<file path="src/rtl/nts_api_bridge.sv">
// Host-to-API bridge: one outstanding read/write, range-checked, with an optional
// response counter block enabled by defining NTS_API_BRIDGE_COUNTERS_EN.
module nts_api_bridge #(
  parameter int          READ_LATENCY = 1,
  parameter logic [11:0] ADDR_LAST    = 12'h2FF
) (
  input  logic        i_clk,
  input  logic        i_areset,
  input  logic        i_req_valid,
  output logic        o_req_ready,
  input  logic        i_req_we,
  input  logic [11:0] i_req_address,
  input  logic [31:0] i_req_write_data,
  output logic        o_rsp_valid,
  input  logic        i_rsp_ready,
  output logic [31:0] o_rsp_read_data,
  output logic        o_rsp_error,
  output logic        o_api_cs,
  output logic        o_api_we,
  output logic [11:0] o_api_address,
  output logic [31:0] o_api_write_data,
  input  logic [31:0] i_api_read_data,
  output logic [15:0] o_cnt_reads,
  output logic [15:0] o_cnt_writes,
  output logic [15:0] o_cnt_errors
);

  typedef enum logic [1:0] {IDLE, ISSUE, WAIT, RESP} state_t;

  // WAIT spans READ_LATENCY cycles; the counter reaching zero marks the sample cycle.
  localparam logic [1:0] WAIT_LOAD = 2'(READ_LATENCY - 1);

  state_t      state_reg;
  logic        we_reg;
  logic [11:0] addr_reg;
  logic [31:0] wdata_reg;
  logic [1:0]  wait_cnt_reg;

  always_ff @(posedge i_clk) begin
    if (i_areset) begin
      state_reg        <= IDLE;
      we_reg           <= 1'b0;
      addr_reg         <= 12'h000;
      wdata_reg        <= 32'h0;
      wait_cnt_reg     <= 2'd0;
      o_req_ready      <= 1'b1;
      o_rsp_valid      <= 1'b0;
      o_rsp_read_data  <= 32'h0;
      o_rsp_error      <= 1'b0;
      o_api_cs         <= 1'b0;
      o_api_we         <= 1'b0;
      o_api_address    <= 12'h000;
      o_api_write_data <= 32'h0;
    end else begin
      o_api_cs         <= 1'b0;
      o_api_we         <= 1'b0;
      o_api_address    <= 12'h000;
      o_api_write_data <= 32'h0;
      case (state_reg)
        IDLE: begin
          if (i_req_valid) begin
            we_reg      <= i_req_we;
            addr_reg    <= i_req_address;
            wdata_reg   <= i_req_write_data;
            o_req_ready <= 1'b0;
            if (i_req_address <= ADDR_LAST) begin
              state_reg        <= ISSUE;
              o_api_cs         <= 1'b1;
              o_api_we         <= i_req_we;
              o_api_address    <= i_req_address;
              o_api_write_data <= i_req_write_data;
            end else begin
              state_reg       <= RESP;
              o_rsp_valid     <= 1'b1;
              o_rsp_error     <= 1'b1;
              o_rsp_read_data <= 32'h0;
            end
          end
        end
        ISSUE: begin
          if (we_reg) begin
            state_reg       <= RESP;
            o_rsp_valid     <= 1'b1;
            o_rsp_error     <= 1'b0;
            o_rsp_read_data <= 32'h0;
          end else begin
            state_reg    <= WAIT;
            wait_cnt_reg <= WAIT_LOAD;
          end
        end
        WAIT: begin
          if (wait_cnt_reg == 2'd0) begin
            state_reg       <= RESP;
            o_rsp_valid     <= 1'b1;
            o_rsp_error     <= 1'b0;
            o_rsp_read_data <= i_api_read_data;
          end else begin
            wait_cnt_reg <= wait_cnt_reg - 2'd1;
          end
        end
        RESP: begin
          if (i_rsp_ready) begin
            state_reg       <= IDLE;
            o_rsp_valid     <= 1'b0;
            o_rsp_error     <= 1'b0;
            o_rsp_read_data <= 32'h0;
            o_req_ready     <= 1'b1;
          end
        end
        default: state_reg <= IDLE;
      endcase
    end
  end

`ifdef NTS_API_BRIDGE_COUNTERS_EN
  logic [15:0] cnt_reads_reg;
  logic [15:0] cnt_writes_reg;
  logic [15:0] cnt_errors_reg;
  logic        rsp_done;

  // The error flag and latched direction stay valid throughout RESP.
  assign rsp_done = o_rsp_valid && i_rsp_ready;

  always_ff @(posedge i_clk) begin
    if (i_areset) begin
      cnt_reads_reg  <= 16'h0;
      cnt_writes_reg <= 16'h0;
      cnt_errors_reg <= 16'h0;
    end else if (rsp_done) begin
      if (o_rsp_error) begin
        if (cnt_errors_reg != 16'hFFFF) cnt_errors_reg <= cnt_errors_reg + 16'd1;
      end else if (we_reg) begin
        if (cnt_writes_reg != 16'hFFFF) cnt_writes_reg <= cnt_writes_reg + 16'd1;
      end else begin
        if (cnt_reads_reg != 16'hFFFF) cnt_reads_reg <= cnt_reads_reg + 16'd1;
      end
    end
  end

  assign o_cnt_reads  = cnt_reads_reg;
  assign o_cnt_writes = cnt_writes_reg;
  assign o_cnt_errors = cnt_errors_reg;
`else
  assign o_cnt_reads  = 16'h0;
  assign o_cnt_writes = 16'h0;
  assign o_cnt_errors = 16'h0;
`endif

endmodule
</file>
<file path="config.mk">
export PLATFORM = asap7
export DESIGN_NAME = nts_api_bridge
export DESIGN_NICKNAME = d
export VERILOG_FILES = /design/src/rtl/nts_api_bridge.sv
export SDC_FILE = /design/constraint.sdc
export NUM_CORES = 1
export LEC_CHECK = 0
export ABC_AREA = 1
export BUFFER_PORTS_ARGS = -buffer_cell BUFx2_ASAP7_75t_R
export CAP_MARGIN = 0
export CORE_ASPECT_RATIO = 1.4
export CORE_MARGIN = 1
export CORE_UTILIZATION = 45
export CORNER = WC
export DETAILED_ROUTE_END_ITERATION = 8
export GPL_TIMING_DRIVEN = 0
export PLACE_DENSITY_LB_ADDON = 0.12
export SKIP_CTS_REPAIR_TIMING = 1
export SLEW_MARGIN = 40
export SYNTH_ARGS = -nofsm -noshare
export SYNTH_HDL_FRONTEND = slang
export SYNTH_SLANG_ARGS = --single-unit
</file>
<file path="constraint.sdc">
# times in ps, capacitances in fF
create_clock -name i_clk -period 490 [get_ports i_clk]
set_clock_uncertainty 15 [all_clocks]
set_input_delay 98 -clock i_clk [delete_from_list [all_inputs] [get_ports i_clk]]
set_output_delay 98 -clock i_clk [all_outputs]
set_load 10 [all_outputs]
</file>
* Yosys cells after proc, flatten, opt, wreduce, memory -nomap -nowiden
Cells that the tools add are included.
** Storage, ports and cells
- Input port bits :: 81
- Word-level logic and storage cells :: 65
- Register bits :: 86
** Cells by class
- Reductions and logical operators :: 11
- Add/subtract/negate cells :: 1
- $lt $le $gt $ge :: 1
- Eq/ne operators :: 10
- Bitwise logic cells :: 3
- Multiplexer cells :: 28
** Operators by type and width (count)
- $mux W32 :: 5
- $pmux W32 S4 :: 1
- $ne A2 B2 Y1 const B :: 7
- $le A12 B10 Y1 const B :: 1
- $mux W2 :: 6
- $mux W1 :: 11
- $reduce_and A3 Y1 :: 3
- $pmux W1 S4 :: 2
- $pmux W2 S4 :: 1
- $reduce_and A5 Y1 :: 1
- $eq A2 B2 Y1 const B :: 2
- $logic_not A2 Y1 :: 2
- $pmux W2 S2 :: 1
- $reduce_bool A2 Y1 :: 2
- $reduce_or A4 Y1 :: 1
- $not A1 Y1 :: 3
- $reduce_or A3 Y1 :: 1
- $eq A2 B1 Y1 const B :: 1
- $pmux W1 S2 :: 1
- $reduce_and A2 Y1 :: 1
- $sub A2 B1 Y2 const B :: 1

* Longest topological paths before layout
Gate-level depths: netlist of run 1.
- Word-level depth :: 4
- Mapped depth :: 9
- Depth with buffers taken out :: 6

* Worst setup path before layout of run 1
No wires, ideal clock.
- Path kind :: reg-to-reg
- From :: reg state_reg[0]
- To :: reg o_rsp_read_data[16]
- Path buffers :: 2
- Arrival :: 344.2 ps
- Cell stages (with the launch flop) :: 8
- Setup slack :: 100.8 ps
- Path through :: DFFHQNx1 > BUFx12f > NOR3x2 > INVx1 > NAND3x2 > BUFx12f > OAI21x1 > AOI21x1
** On the way
- Longest elaborated chain between the ends :: 3
** Ends and longest elaborated chain
- from (decl) :: line 33 : state_t state_reg;
- from (signal assigned) :: line 41 : state_reg <= IDLE;
- from (signal assigned) :: line 67 : state_reg <= ISSUE;
- from (signal assigned) :: line 73 : state_reg <= RESP;
- $eq A2 B2 Y1, or another cell as far along :: line 59 : case (state_reg)
- $ne A2 B2 Y1 (no line)
- $reduce_and A5 Y1 (no line)
- to (signal assigned) :: line 96 : o_rsp_read_data <= i_api_read_data;
- to (decl) :: line 16 : output logic [31:0] o_rsp_read_data,
Parallel ways exist; a longest one is shown, timed or not.
A chain may end at the register's enable or synchronous reset.

* Worst setup path after layout of run 1
- From :: reg state_reg[0]
- To :: reg o_rsp_read_data[6]
The elaborated chain is that of the path after synthesis.

==> impl_results.md, run 1 <==
- Number of synthesized register bits: 86
- Initial Util: 0.463
- Post-Synthesis Cells: 473
- Core Area: 132 um^2
- Die area: 187 um^2
- Top flop regs: o_api_write_data x32, o_rsp_read_data x32, o_api_address x12
- Most used DFF post-synth: DFFHQNx1
- Clock latency on the worst-skew pair: 92 ps
- M3 Wirelength: 559 um
- First-pass DRT Iterations: 4
- R2R cell count: 8
- WHS: 14.3 ps
- Non-Filler Instances: 798
- Crit path max-delay cell type: DFFHQNx1
- Top-count cell post-synth: INVx1
- Post-route DRC: 0
- Crit Path Max Fanout: 10
- Post-route ant nets: 0
- Most Frequent Cell on Critical Path: BUFx12f
- Area growth syn-to-layout: 31.2%
- Power density over cell area: 5850 mW/mm^2
- 1st-iter DRT viols: 74
- FMAX: 2.41 GHz
- HP Class: input port to register
- Die width: 11.9 um
- DP HPWL: 999 um
- Row cnt: 50
- Bufs and invs on worst path: 3
- Final Cycle Share: 0.847
- Max IR drop VDD: 0.00245 V
- Crit Path Class: register to register
- CTS Buffer Depth: 2
- Stages on worst setup path: 8
- Chip Height: 15.8 um
- Tightest Pin Transition: 104 ps
- Clk sinks: 86
- RSZ-0062 raised after global routing: no
- M4 WL post-DR: 152 um
- Vias in the first global route: 4332
- Yosys top cell area share: 0.410
- IO Pins: 210
- CP delay by family, top: simple AND/OR/NAND/NOR gates
- Grt ovf: 0
- CTS H-tree depth: 3
- Status: complete, no violations
- Post-Place Cells: 782
- Global Route Usage Sum: 0.0786
- IO Port Bufs: 160
- Ranking of synthesized cells by area: DFFHQNx1, NAND3x1, OAI21x1
- Filler Cell Count: 752
- Register area share after synthesis: 0.410
- Async S/R FF share, synth: 0
- Antenna diodes: 0
- CP peak stage delay: 111 ps
- Post-Place Setup Slack: 62.2 ps
- CTS tree: done
- M2 WL: 342 um
- Worst EP required: 544 ps
- Final setup viols: 0
- CP endpoint kind: register
- Clock-pin slew on the worst setup and hold paths: 42 ps
- Nets: 774
- Setup TNS Final: 0 ps
- LEAKAGE: 1.09 uW
- Critical path arrival: 469 ps
- GPL Wtd Cong: 0.556
- Relative slew slack: 0.675
- DR vias: 4153
- Commonest cells post-synth: INVx1, DFFHQNx1, BUFx2, AND2x2, OAI21x1
- CTS buffer count: 9
- Mapped Area: 61.1 um^2
- Pins Over Slew Limit: 0
- Area leader, netlist: DFFHQNx1
- Crit path cell chain: BUFx12f -> INVx4 -> NOR2x2 -> NAND2x1 -> NAND3x2 -> BUFx12f -> OAI21x1 -> AOI21x1
- Largest net degree at the start of global routing: 16
- Max-cap viol count: 0
- Fin util: 0.608
- Critical path startpoint category: register
- WHS Path Cells: 2
- Root Driver: BUFx4
- Final setup margin: 75.1 ps
- Max Used Layer: M5
- First-pass GRT wire length: 1880 um
- Vias/cell: 5.20
- Syn avg cell area: 0.129 um^2
- Share of layout cells above drive strength 1: 0.451
- Final wirelength: 1180 um
- Fin crit period: 415 ps
- DR WL/cell: 1.48 um
- Final hold vios: 0
- Yosys cell types: 29
- Synth Warn #: 1
[stage by stage]
step                power (uW)  cell area, um^2
global route               484             80.2
detailed placement         361             77.9
finish                     469             80.2
floorplan                  335             63.3
global placement           360             77.9
CTS                        473             80.2
[area by class of cell]
type / instances / area [um^2] / area share
buffer: 79 / 7.45 / 0.0929
clock buffer: 12 / 1.76 / 0.0220
clock inverter: 4 / 0.583 / 0.00727
inverter: 92 / 4.13 / 0.0514
multi-input combinational: 215 / 24.4 / 0.305
sequential: 86 / 25.1 / 0.313
tap: 100 / 2.92 / 0.0364
tie: 50 / 2.19 / 0.0273
timing repair buffer: 160 / 11.7 / 0.145
[report_power, final]
group / internal (uW) / switching [uW] / total (uW)
Combinational: 57.1 / 116 / 174
Clock: 59.1 / 57.4 / 117
Sequential: 176 / 3.06 / 179
Total: 292 / 176 / 469
[final timing paths]
| check | slack (ps) | end | startpoint |
|---|---|---|---|
| setup / recovery | 75 | o_rsp_read_data[6] | state_reg[0] |
| hold / removal | 14 | o_api_write_data[16] | i_req_write_data[16] |
| setup reg to reg | 75 | o_rsp_read_data[6] | state_reg[0] |
| hold reg to reg | 77 | o_rsp_read_data[4] | o_rsp_read_data[4] |
[logic make-up (layout without fill, tap and decap cells)]
group,Yosys count,count (layout),share of synthesized area
other,1,50,0.000715
AOI/OAI and AO/OA,79,79,0.149
DFF,86,86,0.410
and+or+nand+nor,136,136,0.251
buffers and inverters,171,347,0.189
[routing by layer]
metal	GRT usage	up-vias
M7	0	-
M6	0	0
M5	0.0507	0
M4	0.0500	130
M3	0.159	261
M2	0.128	1968
M1	-	1794
[cells in the final DEF (no fill, tap or decap), types with 3 or more instances in the layout]
master / Yosys / routed
BUFx2: 59 / 219
INVx1: 88 / 88
DFFHQNx1: 86 / 86
TIELOx1: 1 / 50
AND2x2: 46 / 46
OAI21x1: 37 / 37
AOI21x1: 36 / 36
AND3x1: 34 / 34
NAND3x1: 34 / 34
BUFx4: 0 / 9
NAND2x1: 7 / 7
BUFx4f: 7 / 7
BUFx12f: 5 / 5
NOR2x1: 4 / 4
AO21x1: 4 / 4
BUFx6f: 4 / 4
INVx3: 1 / 3
BUFx3: 3 / 3
Power figures use the tool's default switching activity.
==> run 2, diff against run 1 <==
--- a/config.mk
+++ b/config.mk
@@ -10,7 +10,7 @@
 export CAP_MARGIN = 0
 export CORE_ASPECT_RATIO = 1.4
 export CORE_MARGIN = 1
-export CORE_UTILIZATION = 45
+export CORE_UTILIZATION = 44
 export CORNER = WC
 export DETAILED_ROUTE_END_ITERATION = 8
 export GPL_TIMING_DRIVEN = 0
==> constraint.sdc (replaced) <==
# times in ps, capacitances in fF
create_clock -name i_clk -period 350 [get_ports i_clk]
set_clock_uncertainty 15 [all_clocks]
set_input_delay 70 -clock i_clk [delete_from_list [all_inputs] [get_ports i_clk]]
set_output_delay 70 -clock i_clk [all_outputs]
set_load 10 [all_outputs]
==> impl_results.md, run 2 (synthesized netlist as in run 1, its figures left out) <==
- Status: finished, violations left
- Failing checks: setup timing
- Critical path arrival: 450 ps
- Vias/cell: 5.24
- WHS Path Cells: 3
- Setup slack, reg-to-reg: -45 ps
- Die area: 191 um^2
- Final setup margin: -44.9 ps
- Commonest non-fill, non-tap cell in the layout: BUFx2
- Fin crit period: 395 ps
- Worst r2r src: state_reg[0]
- Final hold vios: 0
- Root Driver: BUFx4
- First-pass DRT Iterations: 4
- DP HPWL: 1000 um
- Crit Path Max Fanout: 10
- Clock-pin slew on the worst setup and hold paths: 43 ps
- WHS: 10.9 ps
- First-pass GRT wire length: 1870 um
- Max IR drop VDD: 0.00302 V
- Chip Height: 15.9 um
- Initial Util: 0.447
- Vias in the first global route: 4431
- Post-route ant nets: 0
- Final setup viols: 75
- Max-cap viol count: 0
- Row cnt: 51
- Area after DPL: 78.6 um^2
- HP Class: input port to register
- 1st-iter DRT viols: 33
- Grt ovf: 0
- Top flop regs: o_api_write_data x32, o_rsp_read_data x32, o_api_address x12
- Area growth syn-to-layout: 45.5%
- Final Cycle Share: 1.13
- Final wirelength: 1290 um
- IO Port Bufs: 160
- Nets: 848
- Relative slew slack: 0.687
- CP endpoint kind: register
- Antenna diodes: 0
- GPL Wtd Cong: 0.561
- Crit Path Class: register to register
- CTS buffer count: 9
- Share of layout cells above drive strength 1: 0.509
- Pins Over Slew Limit: 0
- Worst EP required: 406 ps
- Die width: 12.0 um
- Setup TNS Final: -2499 ps
- Commonest non-fill, non-tap cells in the layout: BUFx2, INVx1, DFFHQNx1, TIELOx1, AND2x2
- CP Launch Point: state_reg[0]
- Core Area: 137 um^2
- Critical path startpoint category: register
- Hold_sp: i_req_write_data[25]
- Worst hold endpoint: o_api_write_data[25]
- DR vias: 4576
- Post-route DRC: 0
- CTS H-tree depth: 3
- Largest net degree at the start of global routing: 16
- R2R cell count: 9
- Clock latency on the worst-skew pair: 94 ps
- LEAKAGE: 1.34 uW
- FMAX: 2.53 GHz
- IO Pins: 210
- Reg-to-Reg End: o_rsp_read_data[17]
- Design area: 89.0 um^2
- CTS Buffer Depth: 2
- Clk sinks: 86
- CTS tree: done
- RSZ-0062 raised after global routing: yes
- DR WL/cell: 1.47 um
- Global Route Usage Sum: 0.0774
- Tightest Pin Transition: 100 ps
- Power density over cell area: 7790 mW/mm^2
==> run 2: cell type report <==
class	count	area [um^2]
fillers	704	47.9
flip-flops and latches	86	25.1
multi-input cells	215	24.6
repair buffers	234	19.8
plain buffers	79	8.18
inverters	92	4.21
well taps	102	2.97
tie cells	50	2.19
clock buffers	11	1.43
clock inverters	5	0.481
==> run 2: how the worst max path moves through the flow <==
stage                           to  slack, ps  depth (start not counted)
2_1_floorplan  o_rsp_read_data[16]        -33                          9
3_3_place_gp   o_rsp_read_data[27]        -52                          8
3_5_place_dp   o_rsp_read_data[27]        -53                          8
4_1_cts        o_rsp_read_data[28]        -61                          8
5_1_grt        o_rsp_read_data[15]        -57                          9
6_report       o_rsp_read_data[17]        -45                          9
==> run 2: worst max-delay path: stages (launching register included) <==
cell and delay [ps]:
DFFHQNx1 103, BUFx12 57, INVx5 14, AND3x4 42, INVx4 13, OAI21x1 12, BUFx6f 39, BUFx12f 34
OAI21x1 17, AOI21x1 20
==> run 2: per-layer routing <==
metal | global-route usage | vias up | wire, um
M1 | - | 1941 | -
M2 | 0.123 | 2211 | 373
M3 | 0.153 | 302 | 634
M4 | 0.0617 | 122 | 178
M5 | 0.0453 | 0 | 100
M6 | 0 | 0 | 0
M7 | 0 | - | 0
==> run 2: stage by stage <==
stage                     utilization  std cells  setup WS (ps)  power, uW
final                           0.650        874          -44.9        693
after global routing            0.650        874          -56.8        713
after CTS                       0.588        800          -61.1        655
after detailed placement        0.574        784          -53.1        512
after global placement          0.574        784          -52.0        511
after floorplan                     -        522          -33.0        476
==> run 2: where the power goes <==
part / total, uW / switching (uW) / internal, uW
Clock: 150 / 82.2 / 67.8
Sequential: 250 / 4.00 / 246
Combinational: 293 / 174 / 118
Total: 693 / 260 / 431
==> run 3, diff against run 2 <==
--- a/config.mk
+++ b/config.mk
@@ -14,9 +14,9 @@
 export CORNER = WC
 export DETAILED_ROUTE_END_ITERATION = 8
 export GPL_TIMING_DRIVEN = 0
-export PLACE_DENSITY_LB_ADDON = 0.12
+export PLACE_DENSITY = 0.82
+export SETUP_SLACK_MARGIN = 15.0
 export SKIP_CTS_REPAIR_TIMING = 1
-export SLEW_MARGIN = 40
 export SYNTH_ARGS = -nofsm -noshare
 export SYNTH_HDL_FRONTEND = slang
 export SYNTH_SLANG_ARGS = --single-unit
==> impl_results.md, run 3 (synthesized netlist as in run 1, its figures left out) <==
- Status: finished, violations left
- Failing checks: setup timing
- Final wirelength: 1550 um
- DR WL/cell: 1.72 um
- Multi-input gate area: 28.0 um^2
- Chip Height: 15.9 um
- Final setup viols: 78
- Vias in the first global route: 4478
- 1st-iter DRT viols: 63
- IO Pins: 210
- Setup TNS Final: -2834 ps
- First-pass GRT wire length: 2010 um
- Internal power: 479 uW
- FMAX: 2.55 GHz
- Fin crit period: 393 ps
- CP delay by family, top: simple AND/OR/NAND/NOR gates
- Bufs and invs on worst path: 3
- Final setup margin: -42.8 ps
- RSZ-0062 raised after global routing: yes
- Non-Filler Instances: 896
- Commonest non-fill, non-tap cell in the layout: BUFx2
- Nets: 871
- Largest net degree at the start of global routing: 14
- Die area: 191 um^2
- Tightest Pin Transition: 105 ps
- CTS tree: done
- DP HPWL: 1100 um
- Clock latency on the worst-skew pair: 92 ps
- Flop pwr share: 0.337
- Critical path arrival: 452 ps
- Filler Cell Count: 582
- Post-Place Cells: 784
- Clk sinks: 86
- Design area: 98.0 um^2
- LEAKAGE: 1.69 uW
- Commonest non-fill, non-tap cells in the layout: BUFx2, DFFHQNx1, BUFx6f, INVx1, TIELOx1
- Relative slew slack: 0.671
- Core Area: 137 um^2
- Post-route DRC: 0
- Post-Place Setup Slack: -54.6 ps
- Clock power frac: 0.236
- Crit path max-delay cell type: DFFHQNx1
- CTS Buffer Depth: 2
- DR vias: 4898
- Final Cycle Share: 1.12
- Clock-pin slew on the worst setup and hold paths: 39 ps
- Sw Share: 0.356
- Top flop regs: o_api_write_data x32, o_rsp_read_data x32, o_api_address x12
- Crit Path Class: register to register
- Antenna diodes: 0
- Net Switching: 266 uW
- Logic pwr share: 0.427
- Grt ovf: 0
- Crit Path Max Fanout: 10
- Max-cap viol count: 0
- HP Class: input port to register
- Share of layout cells above drive strength 1: 0.574
- IO Port Bufs: 160
- Critical path startpoint category: register
- Power density over cell area: 7610 mW/mm^2
- Root Driver: BUFx4
- Register area: 25.1 um^2
- Area growth syn-to-layout: 60.3%
- Max IR drop VDD: 0.00385 V
- Grt M3 use: 0.166
- Initial Util: 0.447
- Area after DPL: 81.5 um^2
- GPL Wtd Cong: 0.558
- Busiest grt layer: M3
- Post-route ant nets: 0
- CP endpoint kind: register
- Crit path cell chain: BUFx3 -> NAND2x2 -> BUFx2 -> NOR2x2 -> AND3x4 -> BUFx12f -> AND2x4
- Final hold vios: 0
- Worst EP required: 409 ps
- CTS buffer count: 9
- Setup slack, reg-to-reg: -43 ps
- Die width: 12.0 um
- GR Layer Usage M2: 0.139
- Vias/cell: 5.47
- Global Route Usage Sum: 0.0836
- M4 usage: 0.0699
- WHS: 13.0 ps
- First-pass DRT Iterations: 3
- CTS H-tree depth: 3
- Row cnt: 51
- Pins Over Slew Limit: 0
- CP peak stage delay: 97 ps
==> run 3: changes by cell type in the layout (fill, tap and decap cells not counted), sizes merged <==
| cell | change |
|---|---|
| INV | -5 |
| NOR3 | +1 |
| BUF | +26 |
==> run 3: worst paths after layout <==
check | start | end | cells past startpoint
max | state_reg[0] | o_api_write_data[15] | 7
min | i_req_address[5] | o_api_address[5] | 3
max reg2reg | state_reg[0] | o_api_write_data[15] | 7
min reg2reg | o_rsp_read_data[19] | o_rsp_read_data[19] | 3
==> run 3: area by class of cell <==
type	instances	share of cell area
tie	50	0.0223
inverter	92	0.0481
timing repair buffer	256	0.242
sequential	86	0.256
multi-input combinational	216	0.285
tap	102	0.0303
buffer	79	0.0921
clock buffer	15	0.0235
==> run 3: worst reg2reg max path, delay by kind of cell (launching register included) <==
family,cells,stage delay (ps)
flip-flops,1,97
AND/OR/NAND/NOR,4,142
buffers and inverters,3,122
==> run 3: through the flow <==
stage / util / total power (uW)
3_5_place_dp: 0.596 / 516
3_3_place_gp: 0.596 / 514
2_1_floorplan: - / 479
6_report: 0.716 / 746
4_1_cts: 0.613 / 684
5_1_grt: 0.716 / 763
==> run 3: power groups by stage <==
stage,clock network (uW),logic (uW),registers [uW]
6_report,176,318,252
5_1_grt,183,328,252
3_3_place_gp,0,254,260
2_1_floorplan,0,219,260
3_5_place_dp,0,256,260
4_1_cts,177,256,250
==> run 3: layer usage <==
metal  up-vias  wire, um
M1        1986         -
M2        2455       455
M3         353       779
M4         104       217
M5           0        92
M6           0         0
M7           -         0
